The PDK used here is ASAP7 with modified .lib files: the timing, capacitance and power values were changed, while the .lef, .gds and wire RC files are unchanged. All results below are for the modified .lib, and differ from what the original PDK gives.

===== src/rtl/fifo_frame_reader.sv =====
// Drains a framed burst from the read side of an 8-deep FIFO onto a valid/ready stream.
// A 2-entry skid buffer absorbs the FIFO's 1-cycle read latency so the stream sustains 1 word/cycle.
module fifo_frame_reader #(
    parameter int DATA_WIDTH = 8,
    parameter int LEN_WIDTH  = 8
) (
    input  logic                  clk,
    input  logic                  rst,
    input  logic                  start,
    input  logic [LEN_WIDTH-1:0]  frame_len,
    output logic                  busy,
    output logic                  done,
    input  logic                  fifo_empty,
    output logic                  fifo_rd,
    input  logic [DATA_WIDTH-1:0] fifo_q,
    output logic                  m_valid,
    input  logic                  m_ready,
    output logic [DATA_WIDTH-1:0] m_data,
    output logic                  m_last
);

    typedef enum logic [1:0] {
        IDLE  = 2'd0,
        RUN   = 2'd1,
        DRAIN = 2'd2
    } state_t;

    state_t                 state;
    logic [LEN_WIDTH-1:0]   rd_rem;
    logic [LEN_WIDTH-1:0]   out_rem;
    logic                   inflight;
    logic [1:0]             occ;
    logic [DATA_WIDTH-1:0]  skid0;
    logic [DATA_WIDTH-1:0]  skid1;
    logic [1:0]             pending;
    logic                   room;
    logic                   pop;

    // Stream handshake: a word transfers on any cycle with m_valid & m_ready; while
    // m_valid is high and m_ready low, m_data and m_last hold their values.
    assign m_valid = (occ != 2'd0);
    assign m_data  = skid0;
    assign m_last  = m_valid & (out_rem == LEN_WIDTH'(1));
    assign pop     = m_valid & m_ready;
    assign busy    = (state != IDLE);

    // A word in flight from the FIFO already owns a skid slot, so it counts toward occupancy.
    assign pending = occ + {1'b0, inflight};
    assign room    = (pending < 2'd2) | ((pending == 2'd2) & pop);
    assign fifo_rd = (state == RUN) & ~fifo_empty & (rd_rem != '0) & room;

    always_ff @(posedge clk or posedge rst) begin
        if (rst) begin
            state    <= IDLE;
            rd_rem   <= '0;
            out_rem  <= '0;
            inflight <= 1'b0;
            occ      <= 2'd0;
            skid0    <= '0;
            skid1    <= '0;
            done     <= 1'b0;
        end else begin
            done     <= 1'b0;
            inflight <= fifo_rd;

            if (fifo_rd) begin
                rd_rem <= rd_rem - LEN_WIDTH'(1);
            end
            if (pop && (out_rem != '0)) begin
                out_rem <= out_rem - LEN_WIDTH'(1);
            end

            // Push of the landing FIFO word never meets a full buffer: the read gate guarantees it.
            case ({inflight, pop})
                2'b10: begin
                    if (occ == 2'd0) begin
                        skid0 <= fifo_q;
                    end else begin
                        skid1 <= fifo_q;
                    end
                    occ <= occ + 2'd1;
                end
                2'b01: begin
                    skid0 <= skid1;
                    occ   <= occ - 2'd1;
                end
                2'b11: begin
                    if (occ == 2'd1) begin
                        skid0 <= fifo_q;
                    end else begin
                        skid0 <= skid1;
                        skid1 <= fifo_q;
                    end
                end
                default: begin
                end
            endcase

            case (state)
                IDLE: begin
                    if (start) begin
                        if (frame_len != '0) begin
                            rd_rem  <= frame_len;
                            out_rem <= frame_len;
                            state   <= RUN;
                        end else begin
                            done <= 1'b1;
                        end
                    end
                end
                RUN: begin
                    if (fifo_rd && (rd_rem == LEN_WIDTH'(1))) begin
                        state <= DRAIN;
                    end
                end
                DRAIN: begin
                    if (pop && (out_rem == LEN_WIDTH'(1))) begin
                        state <= IDLE;
                        done  <= 1'b1;
                    end
                end
                default: begin
                    state <= IDLE;
                end
            endcase
        end
    end

endmodule


===== config.mk =====
export PLATFORM = asap7
export DESIGN_NAME = fifo_frame_reader
export DESIGN_NICKNAME = d
export VERILOG_FILES = /design/src/rtl/fifo_frame_reader.sv
export SDC_FILE = /design/constraint.sdc
export NUM_CORES = 1
export LEC_CHECK = 0
export ABC_AREA = 1
export BUFFER_PORTS_ARGS = -buffer_cell BUFx4_ASAP7_75t_R
export CORE_MARGIN = 2
export CORE_UTILIZATION = 56
export CORNER = TC
export CTS_CLUSTER_SIZE = 30
export DETAILED_ROUTE_END_ITERATION = 8
export GPL_TIMING_DRIVEN = 1
export PLACE_DENSITY = 0.84
export SYNTH_ARGS = -nofsm -noshare
export SYNTH_HDL_FRONTEND = slang
export SYNTH_SLANG_ARGS = --single-unit
export TC_NLDM_LIB_FILES = /design/modified/asap7sc7p5t_AO_RVT_TT_nldm_211120.lib /design/modified/asap7sc7p5t_INVBUF_RVT_TT_nldm_220122.lib /design/modified/asap7sc7p5t_OA_RVT_TT_nldm_211120.lib /design/modified/asap7sc7p5t_SIMPLE_RVT_TT_nldm_211120.lib /design/modified/asap7sc7p5t_SEQ_RVT_TT_nldm_220123.lib

===== constraint.sdc =====
# times in ps, capacitances in fF
create_clock -name clk -period 320 [get_ports clk]
set_input_delay 48 -clock clk [delete_from_list [all_inputs] [get_ports clk]]
set_output_delay 48 -clock clk [all_outputs]
set_load 1 [all_outputs]

===== asap7_excerpts/config.mk =====
# From asap7/config.mk (excerpt)
# The design's config.mk overrides what is set with ?=.
export DONT_USE_CELLS          = *x1p*_ASAP7* *xp*_ASAP7*
export DONT_USE_CELLS          += SDF* ICG*
export MIN_ROUTING_LAYER       ?= M2
export MIN_CLK_ROUTING_LAYER   ?= M4
export MAX_ROUTING_LAYER       ?= M7

===== asap7_excerpts/tech.lef =====
# From asap7/lef/asap7_tech_1x_201209.lef (excerpt)
LAYER M1
  TYPE ROUTING ;
  DIRECTION VERTICAL ;
  PITCH 0.036 ;
  WIDTH 0.018 ;
END M1
LAYER M2
  TYPE ROUTING ;
  DIRECTION HORIZONTAL ;
  WIDTH 0.018 ;
  PITCH 0.045 0.036 ;
END M2
LAYER M3
  TYPE ROUTING ;
  DIRECTION VERTICAL ;
  PITCH 0.036 ;
  WIDTH 0.018 ;
END M3
LAYER M4
  TYPE ROUTING ;
  DIRECTION HORIZONTAL ;
  PITCH 0.048 ;
  WIDTH 0.024 ;
END M4
LAYER M5
  TYPE ROUTING ;
  DIRECTION VERTICAL ;
  PITCH 0.048 ;
  WIDTH 0.024 ;
END M5
LAYER M6
  TYPE ROUTING ;
  DIRECTION HORIZONTAL ;
  PITCH 0.064 ;
  WIDTH 0.032 ;
END M6
LAYER M7
  TYPE ROUTING ;
  DIRECTION VERTICAL ;
  PITCH 0.064 ;
  WIDTH 0.032 ;
  TYPE ROUTING ;
  DIRECTION VERTICAL ;
END M7
# From asap7/lef/asap7sc7p5t_28_R_1x_220121a.lef (excerpt)
SITE asap7sc7p5t
  CLASS CORE ;
  SIZE 0.054 BY 0.270 ;
END asap7sc7p5t

===== asap7_excerpts/setRC.tcl =====
# From asap7/setRC.tcl (excerpt)
# kohm/um and fF/um, for estimates until the routed wires are extracted.
set_layer_rc -layer M2 -resistance 4.62311E-02 -capacitance 1.84542E-01
set_layer_rc -layer M3 -resistance 3.63251E-02 -capacitance 1.53955E-01
set_layer_rc -layer M4 -resistance 2.03083E-02 -capacitance 1.89434E-01
set_layer_rc -layer M5 -resistance 1.93005E-02 -capacitance 1.71593E-01
set_layer_rc -layer M6 -resistance 1.18619E-02 -capacitance 1.76146E-01
set_layer_rc -layer M7 -resistance 1.25311E-02 -capacitance 1.47030E-01
set_wire_rc -signal -resistance 3.23151E-02 -capacitance 1.73323E-01
set_wire_rc -clock -resistance 5.13971E-02 -capacitance 1.44549E-01

===== asap7_excerpts/modified/cells.lib =====
/* Modified .lib (not the original ASAP7 values) */
/* An excerpt, not the whole library; the values are the modified ones that the flow read. Cells:
   for some kinds of gate, the type with the most instances after synthesis (run 1). It also covers
   part of the worst setup path after layout (run 1). Delay tables are given for some arcs of that
   path, cut to the rows and columns near its slews and loads. The other tables are samples, cut to
   their first index points. All files have the units and conditions of the first. Other cells,
   attributes and tables are omitted. */
/* /design/modified/asap7sc7p5t_AO_RVT_TT_nldm_211120.lib (modified) */
library (asap7sc7p5t_AO_RVT_TT_nldm_211120) {
  delay_model : table_lookup;
  capacitive_load_unit (1,ff);
  leakage_power_unit : "1pW";
  time_unit : "1ps";
  voltage_unit : "1V";
  nom_voltage : 0.7;
  lu_table_template (delay_template_7x7_x1) {
    variable_1 : input_net_transition;
    variable_2 : total_output_net_capacitance;
  }
  power_lut_template (power_template_7x7_x1) {
    variable_1 : input_transition_time;
    variable_2 : total_output_net_capacitance;
  }
  cell (AO21x1_ASAP7_75t_R) {
    area : 0.08748;
    leakage_power () {
      value : 195.346;
    }
    pin (Y) {
      direction : output;
      function : "(A1 * A2) + (B)";
      timing () {
        related_pin : "A1";
        timing_sense : positive_unate;
        timing_type : combinational;
        cell_rise (delay_template_7x7_x1) {
          index_1 ("5, 10, 20");
          index_2 ("0.72, 1.44");
          values ( \
            "15.1456, 18.1183", \
            "16.152, 19.1233", \
            "18.0006, 20.975" \
          );
        }
      }
      internal_power () {
        related_pin : "B";
        when : "(!A1 * !A2)";
        rise_power (power_template_7x7_x1) {
          index_1 ("5, 10");
          index_2 ("0.72, 1.44");
          values ( \
            "0.156662, 0.162945", \
            "0.150214, 0.156142" \
          );
        }
      }
    }
    pin (A1) {
      direction : input;
      capacitance : 0.366977;
      rise_capacitance : 0.366977;
      fall_capacitance : 0.361336;
    }
    pin (A2) {
      direction : input;
      capacitance : 0.376213;
      rise_capacitance : 0.376213;
      fall_capacitance : 0.375943;
    }
    pin (B) {
      direction : input;
      capacitance : 0.376686;
      rise_capacitance : 0.372577;
      fall_capacitance : 0.376686;
    }
  }
}
/* /design/modified/asap7sc7p5t_INVBUF_RVT_TT_nldm_220122.lib (modified) */
library (asap7sc7p5t_INVBUF_RVT_TT_nldm_211120) {
  lu_table_template (delay_template_7x7_x1) {
    variable_1 : input_net_transition;
    variable_2 : total_output_net_capacitance;
  }
  cell (BUFx2_ASAP7_75t_R) {
    area : 0.0729;
    leakage_power () {
      value : 182.811;
    }
    pin (Y) {
      direction : output;
      function : "A";
    }
    pin (A) {
      direction : input;
      capacitance : 0.454137;
      rise_capacitance : 0.454137;
      fall_capacitance : 0.454095;
    }
  }
  cell (BUFx4_ASAP7_75t_R) {
    area : 0.10206;
    pin (Y) {
      direction : output;
      function : "A";
      timing () {
        related_pin : "A";
        timing_sense : positive_unate;
        timing_type : combinational;
        cell_fall (delay_template_7x7_x1) {
          index_1 ("20, 40");
          index_2 ("2.88, 5.76, 11.52");
          values ( \
            "26.1222, 29.1415, 34.0735", \
            "32.2966, 35.3122, 40.2356" \
          );
        }
      }
    }
    pin (A) {
      direction : input;
      capacitance : 0.457938;
      rise_capacitance : 0.457938;
      fall_capacitance : 0.457805;
    }
  }
  cell (INVx1_ASAP7_75t_R) {
    area : 0.04374;
    leakage_power () {
      value : 86.97;
    }
    pin (Y) {
      direction : output;
      function : "!A";
    }
    pin (A) {
      direction : input;
      capacitance : 0.564134;
      rise_capacitance : 0.564134;
      fall_capacitance : 0.563879;
    }
  }
  cell (INVx4_ASAP7_75t_R) {
    area : 0.08748;
    pin (Y) {
      direction : output;
      function : "!A";
      timing () {
        related_pin : "A";
        timing_sense : negative_unate;
        timing_type : combinational;
        cell_fall (delay_template_7x7_x1) {
          index_1 ("40, 80, 160");
          index_2 ("2.88, 5.76");
          values ( \
            "8.88132, 12.1835", \
            "11.5617, 16.1323", \
            "14.9246, 21.1798" \
          );
        }
      }
    }
    pin (A) {
      direction : input;
      capacitance : 2.12617;
      rise_capacitance : 2.12585;
      fall_capacitance : 2.12617;
    }
  }
}
/* /design/modified/asap7sc7p5t_OA_RVT_TT_nldm_211120.lib (modified) */
library (asap7sc7p5t_OA_RVT_TT_nldm_211120) {
  lu_table_template (delay_template_7x7_x1) {
    variable_1 : input_net_transition;
    variable_2 : total_output_net_capacitance;
  }
  cell (OAI21x1_ASAP7_75t_R) {
    area : 0.11664;
    leakage_power () {
      value : 198.921;
    }
    pin (Y) {
      direction : output;
      function : "(!A1 * !A2) + (!B)";
      timing () {
        related_pin : "A1";
        timing_sense : negative_unate;
        timing_type : combinational;
        cell_rise (delay_template_7x7_x1) {
          index_1 ("5, 10, 20");
          index_2 ("5.76, 11.52");
          values ( \
            "24.3202, 42.3854", \
            "25.5719, 43.6676", \
            "28.2458, 46.262" \
          );
        }
      }
    }
    pin (A1) {
      direction : input;
      capacitance : 0.867672;
      rise_capacitance : 0.867672;
      fall_capacitance : 0.855699;
    }
    pin (A2) {
      direction : input;
      capacitance : 0.742948;
      rise_capacitance : 0.742948;
      fall_capacitance : 0.742889;
    }
    pin (B) {
      direction : input;
      capacitance : 0.975538;
      rise_capacitance : 0.973869;
      fall_capacitance : 0.975538;
    }
  }
}
/* /design/modified/asap7sc7p5t_SIMPLE_RVT_TT_nldm_211120.lib (modified) */
library (asap7sc7p5t_SIMPLE_RVT_TT_nldm_211120) {
  lu_table_template (delay_template_7x7_x1) {
    variable_1 : input_net_transition;
    variable_2 : total_output_net_capacitance;
  }
  power_lut_template (power_template_7x7_x1) {
    variable_1 : input_transition_time;
    variable_2 : total_output_net_capacitance;
  }
  cell (AND2x2_ASAP7_75t_R) {
    area : 0.08748;
    leakage_power () {
      value : 277.104;
    }
    pin (Y) {
      direction : output;
      function : "(A * B)";
      timing () {
        related_pin : "A";
        timing_sense : positive_unate;
        timing_type : combinational;
        cell_rise (delay_template_7x7_x1) {
          index_1 ("5, 10, 20");
          index_2 ("1.44, 2.88, 5.76");
          values ( \
            "20.6027, 24.4018, 31.0024", \
            "21.8869, 25.6746, 32.3006", \
            "24.3346, 28.1157, 34.7249" \
          );
        }
      }
    }
    pin (A) {
      direction : input;
      capacitance : 0.405994;
      rise_capacitance : 0.405994;
      fall_capacitance : 0.394887;
    }
    pin (B) {
      direction : input;
      capacitance : 0.44211;
      rise_capacitance : 0.441861;
      fall_capacitance : 0.44211;
    }
  }
  cell (NAND2x1_ASAP7_75t_R) {
    area : 0.08748;
    leakage_power () {
      value : 115.869;
    }
    pin (Y) {
      direction : output;
      function : "(!A) + (!B)";
      timing () {
        related_pin : "A";
        timing_sense : negative_unate;
        timing_type : combinational;
        cell_rise (delay_template_7x7_x1) {
          index_1 ("5, 10, 20");
          index_2 ("0.72, 1.44, 2.88");
          values ( \
            "9.85825, 12.6742, 18.1667", \
            "11.4879, 14.3963, 19.8704", \
            "14.9632, 17.8168, 23.3587" \
          );
        }
      }
    }
    pin (A) {
      direction : input;
      capacitance : 0.940674;
      rise_capacitance : 0.940674;
      fall_capacitance : 0.906272;
    }
    pin (B) {
      direction : input;
      capacitance : 0.940814;
      rise_capacitance : 0.939401;
      fall_capacitance : 0.940814;
    }
  }
  cell (NOR2x1_ASAP7_75t_R) {
    area : 0.08748;
    leakage_power () {
      value : 104.22;
    }
    pin (Y) {
      direction : output;
      function : "(!A * !B)";
      timing () {
        related_pin : "A";
        timing_sense : negative_unate;
        timing_type : combinational;
        cell_rise (delay_template_7x7_x1) {
          index_1 ("10, 20");
          index_2 ("1.44, 2.88");
          values ( \
            "8.07812, 11.3752", \
            "9.68403, 12.9988" \
          );
        }
      }
      internal_power () {
        related_pin : "B";
        rise_power (power_template_7x7_x1) {
          index_1 ("5, 10");
          index_2 ("0.72, 1.44");
          values ( \
            "0.412827, 0.420917", \
            "0.399738, 0.412188" \
          );
        }
      }
    }
    pin (A) {
      direction : input;
      capacitance : 0.761034;
      rise_capacitance : 0.732445;
      fall_capacitance : 0.761034;
    }
    pin (B) {
      direction : input;
      capacitance : 0.773057;
      rise_capacitance : 0.773057;
      fall_capacitance : 0.77118;
    }
  }
  cell (NOR2x2_ASAP7_75t_R) {
    area : 0.1458;
    pin (Y) {
      direction : output;
      function : "(!A * !B)";
      timing () {
        related_pin : "A";
        timing_sense : negative_unate;
        timing_type : combinational;
        cell_fall (delay_template_7x7_x1) {
          index_1 ("10, 20");
          index_2 ("5.76, 11.52, 23.04");
          values ( \
            "10.28, 15.791, 26.6686", \
            "12.3339, 17.8155, 28.6485" \
          );
        }
      }
    }
    pin (A) {
      direction : input;
      capacitance : 1.4674;
      rise_capacitance : 1.41561;
      fall_capacitance : 1.4674;
    }
    pin (B) {
      direction : input;
      capacitance : 1.55863;
      rise_capacitance : 1.55863;
      fall_capacitance : 1.55308;
    }
  }
  cell (NOR3x1_ASAP7_75t_R) {
    area : 0.16038;
    pin (Y) {
      direction : output;
      function : "(!A * !B * !C)";
      timing () {
        related_pin : "A";
        timing_sense : negative_unate;
        timing_type : combinational;
        cell_fall (delay_template_7x7_x1) {
          index_1 ("40, 80");
          index_2 ("0.72, 1.44");
          values ( \
            "9.87119, 12.2047", \
            "13.0979, 16.234" \
          );
        }
      }
    }
    pin (A) {
      direction : input;
      capacitance : 1.00004;
      rise_capacitance : 1.00004;
      fall_capacitance : 0.997698;
    }
    pin (B) {
      direction : input;
      capacitance : 0.97144;
      rise_capacitance : 0.932497;
      fall_capacitance : 0.97144;
    }
    pin (C) {
      direction : input;
      capacitance : 0.938752;
      rise_capacitance : 0.895698;
      fall_capacitance : 0.938752;
    }
  }
  cell (OR4x1_ASAP7_75t_R) {
    area : 0.10206;
    leakage_power () {
      value : 159.888;
    }
    pin (Y) {
      direction : output;
      function : "(A) + (B) + (C) + (D)";
      timing () {
        related_pin : "A";
        timing_sense : positive_unate;
        timing_type : combinational;
        cell_rise (delay_template_7x7_x1) {
          index_1 ("5, 10");
          index_2 ("0.72, 1.44, 2.88");
          values ( \
            "9.44755, 11.5935, 15.6696", \
            "10.634, 12.7698, 16.8497" \
          );
        }
      }
    }
    pin (A) {
      direction : input;
      capacitance : 0.554443;
      rise_capacitance : 0.554443;
      fall_capacitance : 0.551023;
    }
    pin (B) {
      direction : input;
      capacitance : 0.513225;
      rise_capacitance : 0.503199;
      fall_capacitance : 0.513225;
    }
    pin (C) {
      direction : input;
      capacitance : 0.509433;
      rise_capacitance : 0.499437;
      fall_capacitance : 0.509433;
    }
    pin (D) {
      direction : input;
      capacitance : 0.527526;
      rise_capacitance : 0.515957;
      fall_capacitance : 0.527526;
    }
  }
  cell (TIEHIx1_ASAP7_75t_R) {
    area : 0.04374;
    leakage_power () {
      value : 1.13988;
    }
    pin (H) {
      direction : output;
      function : "1";
    }
  }
  cell (XOR2x2_ASAP7_75t_R) {
    area : 0.16038;
    leakage_power () {
      value : 378.086;
    }
    pin (Y) {
      direction : output;
      function : "(A * !B) + (!A * B)";
      timing () {
        related_pin : "A";
        timing_sense : positive_unate;
        timing_type : combinational;
        when : "!B";
        cell_rise (delay_template_7x7_x1) {
          index_1 ("5, 10");
          index_2 ("1.44, 2.88");
          values ( \
            "24.6371, 28.8155", \
            "25.9273, 30.1028" \
          );
        }
      }
    }
    pin (A) {
      direction : input;
      capacitance : 0.773503;
      rise_capacitance : 0.704883;
      fall_capacitance : 0.773503;
    }
    pin (B) {
      direction : input;
      capacitance : 0.816506;
      rise_capacitance : 0.816506;
      fall_capacitance : 0.810043;
    }
  }
}
/* /design/modified/asap7sc7p5t_SEQ_RVT_TT_nldm_220123.lib (modified) */
library (asap7sc7p5t_SEQ_RVT_TT_nldm_220123) {
  lu_table_template (delay_template_7x7) {
    variable_1 : input_net_transition;
    variable_2 : total_output_net_capacitance;
  }
  power_lut_template (passive_power_template_7x1) {
    variable_1 : input_transition_time;
  }
  cell (DFFASRHQNx1_ASAP7_75t_R) {
    area : 0.37908;
    leakage_power () {
      value : 565.568;
    }
    pin (QN) {
      direction : output;
      function : "IQN";
      timing () {
        related_pin : "CLK";
        timing_sense : non_unate;
        timing_type : rising_edge;
        cell_rise (delay_template_7x7) {
          index_1 ("10, 20, 40, 80");
          index_2 ("2.88, 5.76, 11.52");
          values ( \
            "49.3805, 59.8204, 77.7866", \
            "51.8695, 62.3058, 80.287", \
            "55.9943, 66.4336, 84.397", \
            "61.8422, 72.2813, 90.2578" \
          );
        }
      }
    }
    pin (CLK) {
      direction : input;
      capacitance : 0.374948;
      rise_capacitance : 0.374948;
      fall_capacitance : 0.373488;
      internal_power () {
        when : "(!D * !RESETN * !SETN * !QN)";
        rise_power (passive_power_template_7x1) {
          index_1 ("5, 10");
          values ( \
            "0.419212, 0.41465" \
          );
        }
      }
    }
    pin (D) {
      direction : input;
      capacitance : 0.45496;
      rise_capacitance : 0.45496;
      fall_capacitance : 0.452592;
    }
    pin (RESETN) {
      direction : input;
      capacitance : 0.59923;
      rise_capacitance : 0.59923;
      fall_capacitance : 0.597232;
    }
    pin (SETN) {
      direction : input;
      capacitance : 0.874355;
      rise_capacitance : 0.872564;
      fall_capacitance : 0.874355;
    }
    ff (IQN,IQNN) {
      clear : "!SETN";
      clocked_on : "CLK";
      next_state : "!D";
      preset : "!RESETN";
    }
  }
}

(results with the modified .lib)
---- Word level (Yosys, flattened, before mapping) ----
Cells that the tools add are included.
W data, S select, Z words.
word-level totals
  output and inout bits ................... 13
  logic and storage cells ................. 78
  bits in registers ....................... 38
  input bits .............................. 21
operators by class
  add/sub/neg operators ................... 5
  reductions and logical operators ........ 16
  equal/unequal tests ..................... 16
  multiplexer cells ....................... 24
  magnitude comparators ................... 1
  bitwise logic cells ..................... 8
operators with widths
  operator               number
  $mux W8                12
  $pmux W8 S3            1
  $reduce_bool A8 Y1     3
  $eq A8 B1 Y1 const B   2
  $pmux W8 S2            1
  $sub A8 B1 Y8 const B  2
  $ne A2 B2 Y1 const B   6
  $eq A2 B2 Y1 const B   4
  $mux W2                4
  $reduce_bool A2 Y1     4
  $and A1 B1 Y1          6
  $eq A2 B1 Y1 const B   3
  $pmux W2 S3            1
  $logic_not A2 Y1       2
  $pmux W2 S2            1
  $reduce_and A4 Y1      1
  $logic_and A1 B1 Y1    3
  $mux W1                3
  $reduce_and A3 Y1      1
  $reduce_bool A3 Y1     1
  $add A2 B1 Y2          1
  $add A2 B1 Y2 const B  1
  $lt A2 B2 Y1 const B   1
  $ne A2 B1 Y1 const B   1
  5 further kinds        5

---- Logic depth before layout (Yosys ltp) ----
Gate-level depths: netlist (run 1).
  depth after elaboration ................. 9
  depth in mapped cells ................... 10
  gate-level depth less buffers ........... 10

---- Least setup slack after synthesis (run 1) ----
OpenSTA, ideal clock, no wires.
  path type ............................... register to register
  start point ............................. reg occ[0]
  end point ............................... reg skid0[0] (netlist: m_data[0])
  path slack .............................. 134.7 ps
  setup time .............................. 13.4 ps
  path buffers ............................ 2
  cell stages (with the launch flop) ...... 9
  data required time ...................... 306.6 ps
  data arrival time ....................... 171.9 ps
  cells stage by stage .................... DFFASRHQNx1 INVx1 OAI21x1 OA21x2 INVx2 BUFx4f NOR2x1 AO21x1 BUFx6f
on the way
  longest elaborated chain between the ends .. 5
ends and longest elaborated chain
  item                                                          RTL line  RTL
  start, declared                                               32        logic [1:0] occ;
  start signal, assigned                                        81        occ <= occ + 2'd1;
  start signal, assigned                                        85        occ <= occ - 2'd1;
  $reduce_bool A2 Y1                                            41        assign m_valid = (occ != 2'd0);
  $and A1 B1 Y1                                                 44        assign pop = m_valid & m_ready;
  $eq A2 B2 Y1 or $eq A2 B1 Y1 (tied branches)                  74        case ({inflight, pop})
  $ne A2 B2 Y1 (no line) or $reduce_bool A3 Y1 (tied branches)  n/a
  $reduce_and A2 Y1 (no line)                                   n/a
  end signal, assigned                                          77        skid0 <= fifo_q;
  end signal, assigned                                          84        skid0 <= skid1;
  end signal, assigned                                          89        skid0 <= fifo_q;
  end, declared                                                 33        logic [DATA_WIDTH-1:0] skid0;
Parallel ways exist; a longest one is shown, timed or not.
A chain may end at the register's enable or synchronous reset.

---- Worst setup path after layout (run 1) ----
  start point ............................. reg occ[1]
  end point ............................... out fifo_rd
on the way
  longest elaborated chain between the ends .. 5
ends and longest elaborated chain
  item                                                 RTL line  RTL
  $add A2 B1 Y2 or $reduce_bool A2 Y1 (tied branches)  48, 41
  $eq A2 B2 Y1 or $and A1 B1 Y1 (tied branches)        49, 44
  $and A1 B1 Y1                                        49        assign room = (pending < 2'd2) | ((pending == 2'd2) & pop);
  $or A1 B1 Y1 *                                       49
  $and A1 B1 Y1 *                                      50        assign fifo_rd = (state == RUN) & ~fifo_empty & (rd_rem != '0) & room;
  end, declared                                        14        output logic fifo_rd,
Every way passes the cells marked *; elsewhere a longest branch is shown, timed or not.

---- Use of the excerpt's cells after synthesis (run 1) ----
instances and area
  library cell                   number  area (um2)
  NOR2x1                         71      6.211
  INVx1                          57      2.493
  DFFASRHQNx1                    38      14.405
  AO21x1                         29      2.537
  OAI21x1                        19      2.216
  NOR3x1                         13      2.085
  BUFx2                          11      0.802
  AND2x2                         10      0.875
  XOR2x2                         8       1.283
  NAND2x1                        8       0.700
  NOR2x2                         2       0.292
  OR4x1                          2       0.204
  INVx4                          2       0.175
  TIEHIx1                        1       0.044
  types not in the excerpt (12)  30      3.383
  all cells                      301     37.704

---- Worst setup path after layout (run 1), arc by arc ----
Extracted parasitics: loads include the wires, and delays are computed at the effective capacitance, not at the whole load.
launch
  path type ............................... register to output
  launch clock arrival .................... 40.1 ps
arcs
  library cell  timing arc  edges       input wire delay (ps)  input slew (ps)  fanout  load (fF)  cell delay (ps)
  DFFASRHQNx1   CLK->QN     rise->rise  0.0                    25.0             7       6.56       65.7
  INVx4         A->Y        rise->fall  0.3                    53.1             3       2.23       8.9
  OAI21x1       A1->Y       fall->rise  0.2                    10.1             8       6.98       29.1
  NOR3x1        A->Y        rise->fall  0.5                    56.0             2       1.43       13.7
  NOR2x1        A->Y        fall->rise  0.1                    13.8             2       2.56       11.1
  NOR2x2        A->Y        rise->fall  0.3                    16.4             9       7.65       12.6
  BUFx4         A->Y        fall->fall  1.9                    20.7             1       1.20       24.5
end of the path
  data arrival time ....................... 209.1 ps
  data required time ...................... 272.0 ps
  path slack .............................. 62.9 ps

(results with the modified .lib)
==> results.md, run 1 <==
* Outcome: complete, no violations
* Actual slew at the worst max-slew pin at 192.7 ps
* Total track usage at 5.117%
* Die H at 12.21 microns
* Skew-Pair Late Insertion Delay at 41 ps
* R2R Path Start: occ[1]
* Syn avg cell area at 0.1253 sq um
* Pwr Density at 24540 nW/um^2
* Avg Vias per Cell at 5.649
* Reg power frac at 40.0%
* Hold Path Origin: fifo_q[3]
* Worst slew margin at 39.78%
* Sw Share at 29.87%
* GP Congestion at 0.5415
* CTS tree: done
* Clk buf depth at 2
* Tot Pwr at 1.049 mW
* Slowest-stage cell, CP: DFFASRHQNx1
* Reg-to-reg slack, setup at 121 ps
* Clk sink count at 38
* Ratio of cells with drive above 1 in the final layout at 18.87%
* IO buf count at 33
* Vias at 2333
* Slew Limit Fails at 0
* WP buf/inv at 2
* Net switching power figure at 313.2 uW
* Part of the Yosys area used for sequential elements at 38.21%
* Cts bufs inserted at 5
* Final worst-path cycle share at 80.36%
* Placement Rows at 29
* M3 routed WL at 289 microns
* Tightest Hold Check Type: in2reg
* Routed Wire Length at 603 microns
* Largest net degree at the start of global routing at 39
* Final ANT Viol Nets at 0
* Final hold vios at 0
* Fin nets at 375
* Leakage power total at 42.68 nW
* Clock Skew at 3.811 ps
* Post-CTS Setup Bufs at 0
* Tmin final at 257.1 ps
* Starting Density at 59.45%
* Global-route wire length before repair at 1018 microns
* Die X at 12.21 microns
* Combinational share of power at 52.1%
* CP Class: reg2out
* #FFs+latches synth at 38
* Cell family with most CP delay: flip-flops
* Cells after synthesis at 301
* IO Count at 34
* CP required at 272 ps
* Core Region at 63.42 sq um
* Full die area at 149.0 sq um
* Critical-path cell list: INVx4 -> OAI21x1 -> NOR3x1 -> NOR2x1 -> NOR2x2 -> BUFx4
* Worst Setup End Kind: output pin
* Clock-pin slew on the worst setup and hold paths at 25 ps
* Commonest non-fill, non-tap cells in the layout: NOR2x1, INVx1, DFFASRHQNx1, TIEHIx1, BUFx4
* RSZ-0062 raised after global routing: no
* Max-cap violations at 0
* Syn-to-layout area delta at 13.34%
* Crit. Startpoint: occ[1]
* M4 WL at 59 microns
* # setup viols final at 0
* M2 Wirelength at 227 microns
* Setup TNS at 0 ps
* Drt drc at 0
* Most common cell after layout, fill and taps aside: NOR2x1
* Post_cts resized at 0
* Total grt overflow at 0
* Synth unique cells at 26
* Post-DP HPWL at 500.6 microns
* Int Power at 735.4 uW
* Slowest cell delay on critical path at 66 ps
* Clk root buf: BUFx2
* Starting DRC count in detailed routing at 22
* H-tree depth at 2
* Synthesis warning total at 1
* Synth Cell Area at 37.70 sq um
* CP Launch Type: register
* Highest Clock Rate at 3.889 GHz
* Peak VDD IR at 5.889 mV
* Hold-fix buffers, CTS at 0
* Drt pass-1 iters at 2
* CP max FO at 9
* Antenna cells at 0
* Clk pwr share at 7.9%
* Vias in the first global route at 2252
* Critical Path AT at 209 ps
* DR WL/cell at 1.460 microns
-- synth_stat cells --
library cell,instances,area share [%]
NOR3x1,13,5.5
DFFASRHQNx1,38,38
AO21x1,29,6.7
BUFx4f,1,0.31
AOI21x1,8,2.5
NAND2x1,8,1.9
AO32x1,1,0.31
OAI21x1,19,5.9
OA21x2,2,0.54
INVx2,2,0.31
OAI22x1,1,0.39
NOR2x1,71,16
XOR2x2,8,3.4
NOR2x2,2,0.77
INVx4,2,0.46
BUFx12f,1,0.70
TIEHIx1,1,0.12
BUFx2,11,2.1
AND3x1,1,0.23
BUFx6f,3,1.2
INVx1,57,6.6
XOR2x1,1,0.46
OR4x1,2,0.54
BUFx3,8,1.9
OR3x1,1,0.23
AND2x2,10,2.3
-- layer usage --
layer	global-route usage [%]	share of wire, %	vias up
M7	0	0	-
M3	10.04	48	116
M5	1.799	4.5	0
M6	0	0	0
M4	2.071	9.8	21
M2	11.06	38	1232
M1	-	-	964
-- final timing paths --
path,cells after the start,end
worst max-delay path,6,fifo_rd
worst min-delay path,2,skid1[3]
worst max register to register,5,out_rem[0]
worst min register to register,1,out_rem[7]
max in group asynchronous,2,m_data[3]
min in group asynchronous,2,out_rem[4]
-- state kept, by name (all words and copies together) (netlist names) --
register,cells
done,1
out_rem,8
rd_rem,8
occ,2
state,2
m_data,8
skid1,8
inflight,1
-- final cells by class --
class,count,area [sq um]
Fill cell,362,20.69
Multi-Input combinational cell,177,18.15
Sequential cell,38,14.41
Timing Repair Buffer,33,3.368
Inverter,61,2.785
Tap cell,58,1.691
Tie cell,38,1.662
Clock buffer,7,0.6124
Clock inverter,1,0.05832
-- power by group through the flow --
stage | Clock [mW] | Combinational (mW) | Sequential, mW
floorplan | 0 | 0.567 | 0.416
global placement | 0 | 0.541 | 0.424
detailed placement | 0 | 0.549 | 0.427
CTS | 0.0845 | 0.550 | 0.420
global route | 0.0882 | 0.575 | 0.424
finish | 0.0829 | 0.547 | 0.419
-- per-stage QoR --
stage	setup WS [ps]	utilization [%]	instances	cell area, sq um	hold WS [ps]
4_1_cts	62.41	67.38	413	42.73	29.64
3_3_place_gp	114.0	66.32	405	42.06	40.10
5_1_grt	53.13	67.38	413	42.73	27.76
6_report	62.85	67.38	413	42.73	31.15
2_1_floorplan	134.7	-	338	39.32	38.68
3_5_place_dp	110.9	66.32	405	42.06	40.64
-- cell families after synthesis --
family | Yosys count | synth area share (%)
and+or+nand+nor | 108 | 27.96
buffers and inverters | 85 | 13.53
other | 1 | 0.1160
AOI/OAI and AO/OA | 60 | 16.32
DFF | 38 | 38.21
xor gates and xnor gates | 9 | 3.867
Note: power is estimated with default switching activity, not from simulation.
==> inputs of run 2 (changes only) <==
ABC_AREA = 0   (was 1)
CORE_UTILIZATION = 53   (was 56)
PLACE_DENSITY = 0.83   (was 0.84)
clock period = 220 ps   (was 320 ps; I/O delays follow)
(results with the modified .lib)
==> results.md, run 2 <==
* Outcome: finished, violations left (was complete, no violations)
* Violated checks: negative setup slack
* Total track usage at 5.743% (was 5.117%)
* Yosys top cell area share at 41.62% (was 38.21%)
* Placed cell areas at 40.26 sq um (was 42.06 sq um)
* Total grt overflow at 0 (unchanged)
* Syn-to-layout area delta at 21.57% (was 13.34%)
* # setup viols final at 2 (was 0)
* Critical-path cell list: BUFx3 -> OR3x1 -> AND5x2 -> NAND2x1 -> INVx1 -> BUFx6f (was INVx4 -> OAI21x1 -> NOR3x1 -> NOR2x1 -> NOR2x2 -> BUFx4)
* Tightest Hold Check Type: in2reg (unchanged)
* Clk buf depth at 2 (unchanged)
* Clock Skew at 4.165 ps (was 3.811 ps)
* Slowest-stage cell, CP: DFFASRHQNx1 (unchanged)
* Placement Rows at 29 (unchanged)
* RSZ-0062 raised after global routing: yes (was no)
* Largest net degree at the start of global routing at 39 (unchanged)
* Slew Limit Fails at 0 (unchanged)
* Worst slew margin at 71.31% (was 39.78%)
* WP buf/inv at 3 (was 2)
* Worst Setup End Kind: output pin (unchanged)
* Part of the Yosys area used for sequential elements at 41.62% (was 38.21%)
* Leakage power total at 47.46 nW (was 42.68 nW)
* CP max FO at 4 (was 9)
* Die H at 12.08 microns (was 12.21 microns)
* Int Power at 1.146 mW (was 735.4 uW)
* Drt drc at 0 (unchanged)
* Cell accounting for the most synthesized area: DFFASRHQNx1 (unchanged)
* Skew-Pair Late Insertion Delay at 41 ps (about the same)
* Vias in the first global route at 2366 (was 2252)
* Min Hold Slack at 15.36 ps (was 31.15 ps)
* Post-synth top cells: DFFASRHQNx1, INVx1, BUFx2 (was NOR2x1, INVx1, DFFASRHQNx1)
* Global-route wire length before repair at 1116 microns (was 1018 microns)
* Starting DRC count in detailed routing at 72 (was 22)
* Sw Share at 24.85% (was 29.87%)
* Final hold vios at 0 (unchanged)
* Tmin final at 234.3 ps
* Synth Cell Area at 34.61 sq um (was 37.70 sq um)
* Full die area at 146.0 sq um (was 149.0 sq um)
* Synthesis warning total at 1 (unchanged)
* H-tree depth at 2 (unchanged)
* Max-cap violations at 0 (unchanged)
* CTS tree: done (unchanged)
* CP Launch Type: register (unchanged)
* CP Class: reg2out (unchanged)
* Starting Density at 55.31% (was 59.45%)
* Final worst-path cycle share at 106.5%
* Commonest non-fill, non-tap cells in the layout: DFFASRHQNx1, TIEHIx1, INVx1 (was NOR2x1, INVx1, DFFASRHQNx1, TIEHIx1, BUFx4)
* Critical Path AT at 201 ps (was 209 ps)
* Vias at 2528 (was 2333)
* Clock-pin slew on the worst setup and hold paths at 25 ps (about the same)
* Ys async rst share at 100.0% (unchanged)
* Cells after synthesis at 259 (was 301)
* Layout Utilization at 67.24% (was 67.38%)
* DR WL/cell at 1.770 microns (was 1.460 microns)
* Avg Vias per Cell at 6.465 (was 5.649)
* IO buf count at 33 (unchanged)
* Clk sink count at 38 (unchanged)
* Tot Pwr at 1.525 mW (was 1.049 mW)
* Drt pass-1 iters at 4 (was 2)
* Ratio of cells with drive above 1 in the final layout at 35.44% (was 18.87%)
* Slowest cell delay on critical path at 53 ps (was 66 ps)
* Highest Clock Rate at 4.267 GHz
* Cts bufs inserted at 5 (unchanged)
* Syn avg cell area at 0.1336 sq um (was 0.1253 sq um)
* Pwr Density at 36230 nW/um^2 (was 24540 nW/um^2)
* Final ANT Viol Nets at 0 (unchanged)
* Hold Path Origin: frame_len[7] (was fifo_q[3])
* GP Congestion at 0.5667 (was 0.5415)
* Net switching power figure at 378.9 uW (was 313.2 uW)
* Setup ws final at -14.34 ps (was 62.85 ps)
* Clk pwr share at 7.9% (about the same)
* Fin nets at 353 (was 375)
* Fin area at 42.08 sq um (was 42.73 sq um)
* Peak VDD IR at 7.541 mV (was 5.889 mV)
* Routed Wire Length at 692 microns (was 603 microns)
* Post-DP HPWL at 528.1 microns (was 500.6 microns)
* Die X at 12.08 microns (was 12.21 microns)
* Crit. Startpoint: occ[1] (unchanged)
* Top_reg_cell synth: DFFASRHQNx1 (unchanged)
* Clk root buf: BUFx2 (unchanged)
* CP required at 187 ps (was 272 ps)
* R2R Path Start: state[1] (was occ[1])
* #FFs+latches synth at 38 (unchanged)
* Synth unique cells at 33 (was 26)
* Antenna cells at 0 (unchanged)
* Setup TNS at -16.78 ps (was 0 ps)
* Reg power frac at 39.1% (was 40.0%)
* Combinational share of power at 53.0% (was 52.1%)
* IO Count at 34 (unchanged)
* Top-count cell post-synth: DFFASRHQNx1 (was NOR2x1)
* Cell family with most CP delay: simple AND/OR/NAND/NOR gates (was flip-flops)
* Largest cells by area after synthesis: DFFASRHQNx1, AO21x1, BUFx2 (was DFFASRHQNx1, NOR2x1, AO21x1)
* Actual slew at the worst max-slew pin at 91.81 ps (was 192.7 ps)
* Core Region at 62.58 sq um (was 63.42 sq um)
-- run 2: area by class of cell --
| class | instances | area [sq um] |
|---|---|---|
| Clock buffer | 7 | 0.6124 |
| Clock inverter | 1 | 0.05832 |
| Fill cell | 347 | 20.50 |
| Inverter | 37 | 1.618 |
| Multi-Input combinational cell | 148 | 15.80 |
| Sequential cell | 38 | 14.41 |
| Tap cell | 58 | 1.691 |
| Tie cell | 38 | 1.662 |
| Timing Repair Buffer | 64 | 6.226 |
-- run 2: final timing paths --
path | end | slack [ps] | cells past startpoint
worst max register to register | rd_rem[0] | 4 | 6
worst max-delay path | fifo_rd | -14 | 6
worst min register to register | done | 45 | 2
worst min-delay path | out_rem[7] | 15 | 2
max in group asynchronous | done | 167 | 3
min in group asynchronous | out_rem[7] | 22 | 3
-- run 2: power groups by stage --
stage	registers [mW]	clock network, mW	logic (mW)
CTS	0.595	0.123	0.807
global route	0.600	0.131	0.838
floorplan	0.609	0	0.680
finish	0.595	0.121	0.808
global placement	0.610	0	0.720
detailed placement	0.613	0	0.731
-- run 2: repair_timing --
item	in CTS	in global routing
setup endpoints to repair	4	6
hold buffers	0	0
hold endpoints to repair	0	0
pin swaps	4	3
gates resized for setup	8	1
setup buffers	10	0
-- run 2: cells by family (layout without fill, tap and decap cells) --
kind of cell	count (synthesis)	after routing	share of synthesized area (%)
flops	38	38	41.62
other cells	1	38	0.1264
buf+inv	72	109	12.97
simple gates	71	71	20.01
compound gates	71	71	22.37
xor+xnor	6	6	2.906
-- run 2: metrics by stage --
| stage | setup slack, ps | cells |
|---|---|---|
| after floorplan | -12.62 | 296 |
| after global placement | 0.8715 | 373 |
| after detailed placement | -1.748 | 373 |
| after CTS | -16.28 | 391 |
| after global routing | -22.41 | 391 |
| final | -14.34 | 391 |
-- run 2: per-layer routing --
metal / up-vias / GRT usage [%] / wire, microns
M5: 0 / 2.260 / 30
M3: 177 / 11.21 / 330
M6: 0 / 0 / 0
M2: 1351 / 13.03 / 255
M7: - / 0 / 0
M1: 975 / - / -
M4: 25 / 1.530 / 75
==> inputs of run 3 (changes only) <==
CORE_MARGIN = 0.75   (was 2)
SKIP_CTS_REPAIR_TIMING = 1   (was unset)
(results with the modified .lib)
==> results.md, run 3 (synthesis results as in run 2) <==
* Clk buf depth at 2 (unchanged)
* WHS Path Cells at 2 (unchanged)
* Max-cap violations at 0 (unchanged)
* Post-DP HPWL at 492.5 microns (was 528.1 microns)
* Cell family with most CP delay: simple AND/OR/NAND/NOR gates (unchanged)
* Slowest-stage cell, CP: DFFASRHQNx1 (unchanged)
* CP Class: reg2out (unchanged)
* Drt drc at 0 (unchanged)
* R2R Path Start: occ[1] (was state[1])
* Avg Vias per Cell at 6.612 (was 6.465)
* Critical Path AT at 220 ps (was 201 ps)
* Largest net degree at the start of global routing at 21 (was 39)
* Violated checks: negative setup slack (unchanged)
* Antenna cells at 0 (unchanged)
* Total track usage at 9.089% (was 5.743%)
* Tot Pwr at 1.592 mW (was 1.525 mW)
* Fin nets at 356 (was 353)
* Syn-to-layout area delta at 24.01% (was 21.57%)
* Clk root buf: BUFx2 (unchanged)
* Skew-Pair Late Insertion Delay at 42 ps (was 41 ps)
* Fill cell count at 311 (was 347)
* Vias in the first global route at 2351 (was 2366)
* Highest Clock Rate at 3.957 GHz (was 4.267 GHz)
* Clock-pin slew on the worst setup and hold paths at 27 ps (was 25 ps)
* Cts bufs inserted at 5 (unchanged)
* # setup viols final at 7 (was 2)
* Worst Setup End Kind: output pin (unchanged)
* Final ANT Viol Nets at 0 (unchanged)
* Final worst-path cycle share at 114.9% (was 106.5%)
* CTS tree: done (unchanged)
* Worst R2R End: out_rem[6] (was rd_rem[0])
* Setup WS pre-CTS at 4.288 ps (was -1.748 ps)
* CP max FO at 4 (unchanged)
* Clk sink count at 38 (unchanged)
* Die H at 9.581 microns (was 12.08 microns)
* Drt pass-1 iters at 5 (was 4)
* Total grt overflow at 0 (unchanged)
* Full die area at 91.80 sq um (was 146.0 sq um)
* Tmin final at 252.7 ps (was 234.3 ps)
* Fin area at 42.92 sq um (was 42.08 sq um)
* Leakage power total at 49.01 nW (was 47.46 nW)
* Starting DRC count in detailed routing at 56 (was 72)
* Clock Skew at 4.305 ps (was 4.165 ps)
* Starting Density at 54.94% (was 55.31%)
* Critical-path cell list: BUFx3 -> AOI21x1 -> NAND2x1 -> AND5x2 -> NAND2x1 -> INVx1 -> BUFx6f (was BUFx3 -> OR3x1 -> AND5x2 -> NAND2x1 -> INVx1 -> BUFx6f)
* Die X at 9.581 microns (was 12.08 microns)
* IO buf count at 33 (unchanged)
* Placement Rows at 29 (unchanged)
* DR WL/cell at 1.723 microns (was 1.770 microns)
* Setup TNS at -59.47 ps (was -16.78 ps)
* RSZ-0062 raised after global routing: yes (unchanged)
* Worst slew margin at 64.03% (was 71.31%)
* H-tree depth at 2 (unchanged)
* Crit. Startpoint: occ[1] (unchanged)
* IO Count at 34 (unchanged)
* Slowest cell delay on critical path at 49 ps (was 53 ps)
* Most used cell, CP: NAND2x1
* Actual slew at the worst max-slew pin at 115.1 ps (was 91.81 ps)
* Fin cells at 394 (was 391)
* Placed insts at 372 (was 373)
* GP Congestion at 0.5578 (was 0.5667)
* Setup ws final at -32.69 ps (was -14.34 ps)
* Commonest non-fill, non-tap cells in the layout: DFFASRHQNx1, TIEHIx1, INVx1 (unchanged)
* Min Hold Slack at 13.64 ps (was 15.36 ps)
* Layout Utilization at 68.13% (was 67.24%)
* Tightest Hold Check Type: in2reg (unchanged)
* Slew Limit Fails at 0 (unchanged)
* Reg-to-reg slack, setup at -4 ps (was 4 ps)
* Critical path depth in cells at 7 (was 6)
* Global-route wire length before repair at 1036 microns (was 1116 microns)
* Peak VDD IR at 7.794 mV (was 7.541 mV)
* CP required at 187 ps (about the same)
* Worst R2R Path Depth at 7 (was 6)
* Pwr Density at 37080 nW/um^2 (was 36230 nW/um^2)
* CP Launch Type: register (unchanged)
* Ratio of cells with drive above 1 in the final layout at 36.31% (was 35.44%)
* WP buf/inv at 3 (unchanged)
* Routed Wire Length at 679 microns (was 692 microns)
* Placed cell areas at 40.23 sq um (was 40.26 sq um)
* Outcome: finished, violations left (unchanged)
* Final hold vios at 0 (unchanged)
* Vias at 2605 (was 2528)
* Core Region at 63.00 sq um (was 62.58 sq um)
* Worst setup path end: fifo_rd (unchanged)
## run 3: worst min-delay path by stage
stage                       to         start  slack [ps]
finish              out_rem[7]  frame_len[7]          14
global route          skid1[4]     fifo_q[4]          11
CTS                   skid1[4]     fifo_q[4]          13
detailed placement        done      state[0]          46
global placement          done      state[0]          47
floorplan            rd_rem[7]  frame_len[7]          39
## run 3: cell type report
class / instances / area [sq um] / area share (%)
flip-flops and latches: 38 / 14.41 / 33.56
clock inverters: 1 / 0.05832 / 0.1359
inverters: 37 / 1.618 / 3.770
multi-input cells: 148 / 16.02 / 37.33
well taps: 58 / 1.691 / 3.940
clock buffers: 7 / 0.8602 / 2.004
repair buffers: 67 / 6.605 / 15.39
tie cells: 38 / 1.662 / 3.872
## run 3: report_power, final
part           internal (mW)  switching, mW  leakage, nW  total [mW]
Clock                  0.103         0.0610         1.55       0.164
Combinational          0.562          0.265         34.2       0.827
Sequential             0.535         0.0663         13.2       0.601
## run 3: layer usage
metal,share of wire (%),up-vias,wire (microns),track usage [%]
M6,0,0,0,0
M5,2.5,0,17,2.673
M1,-,979,-,-
M2,34,1403,234,20.97
M3,51,200,346,18.42
M7,0,-,0,0
M4,12,23,80,2.421
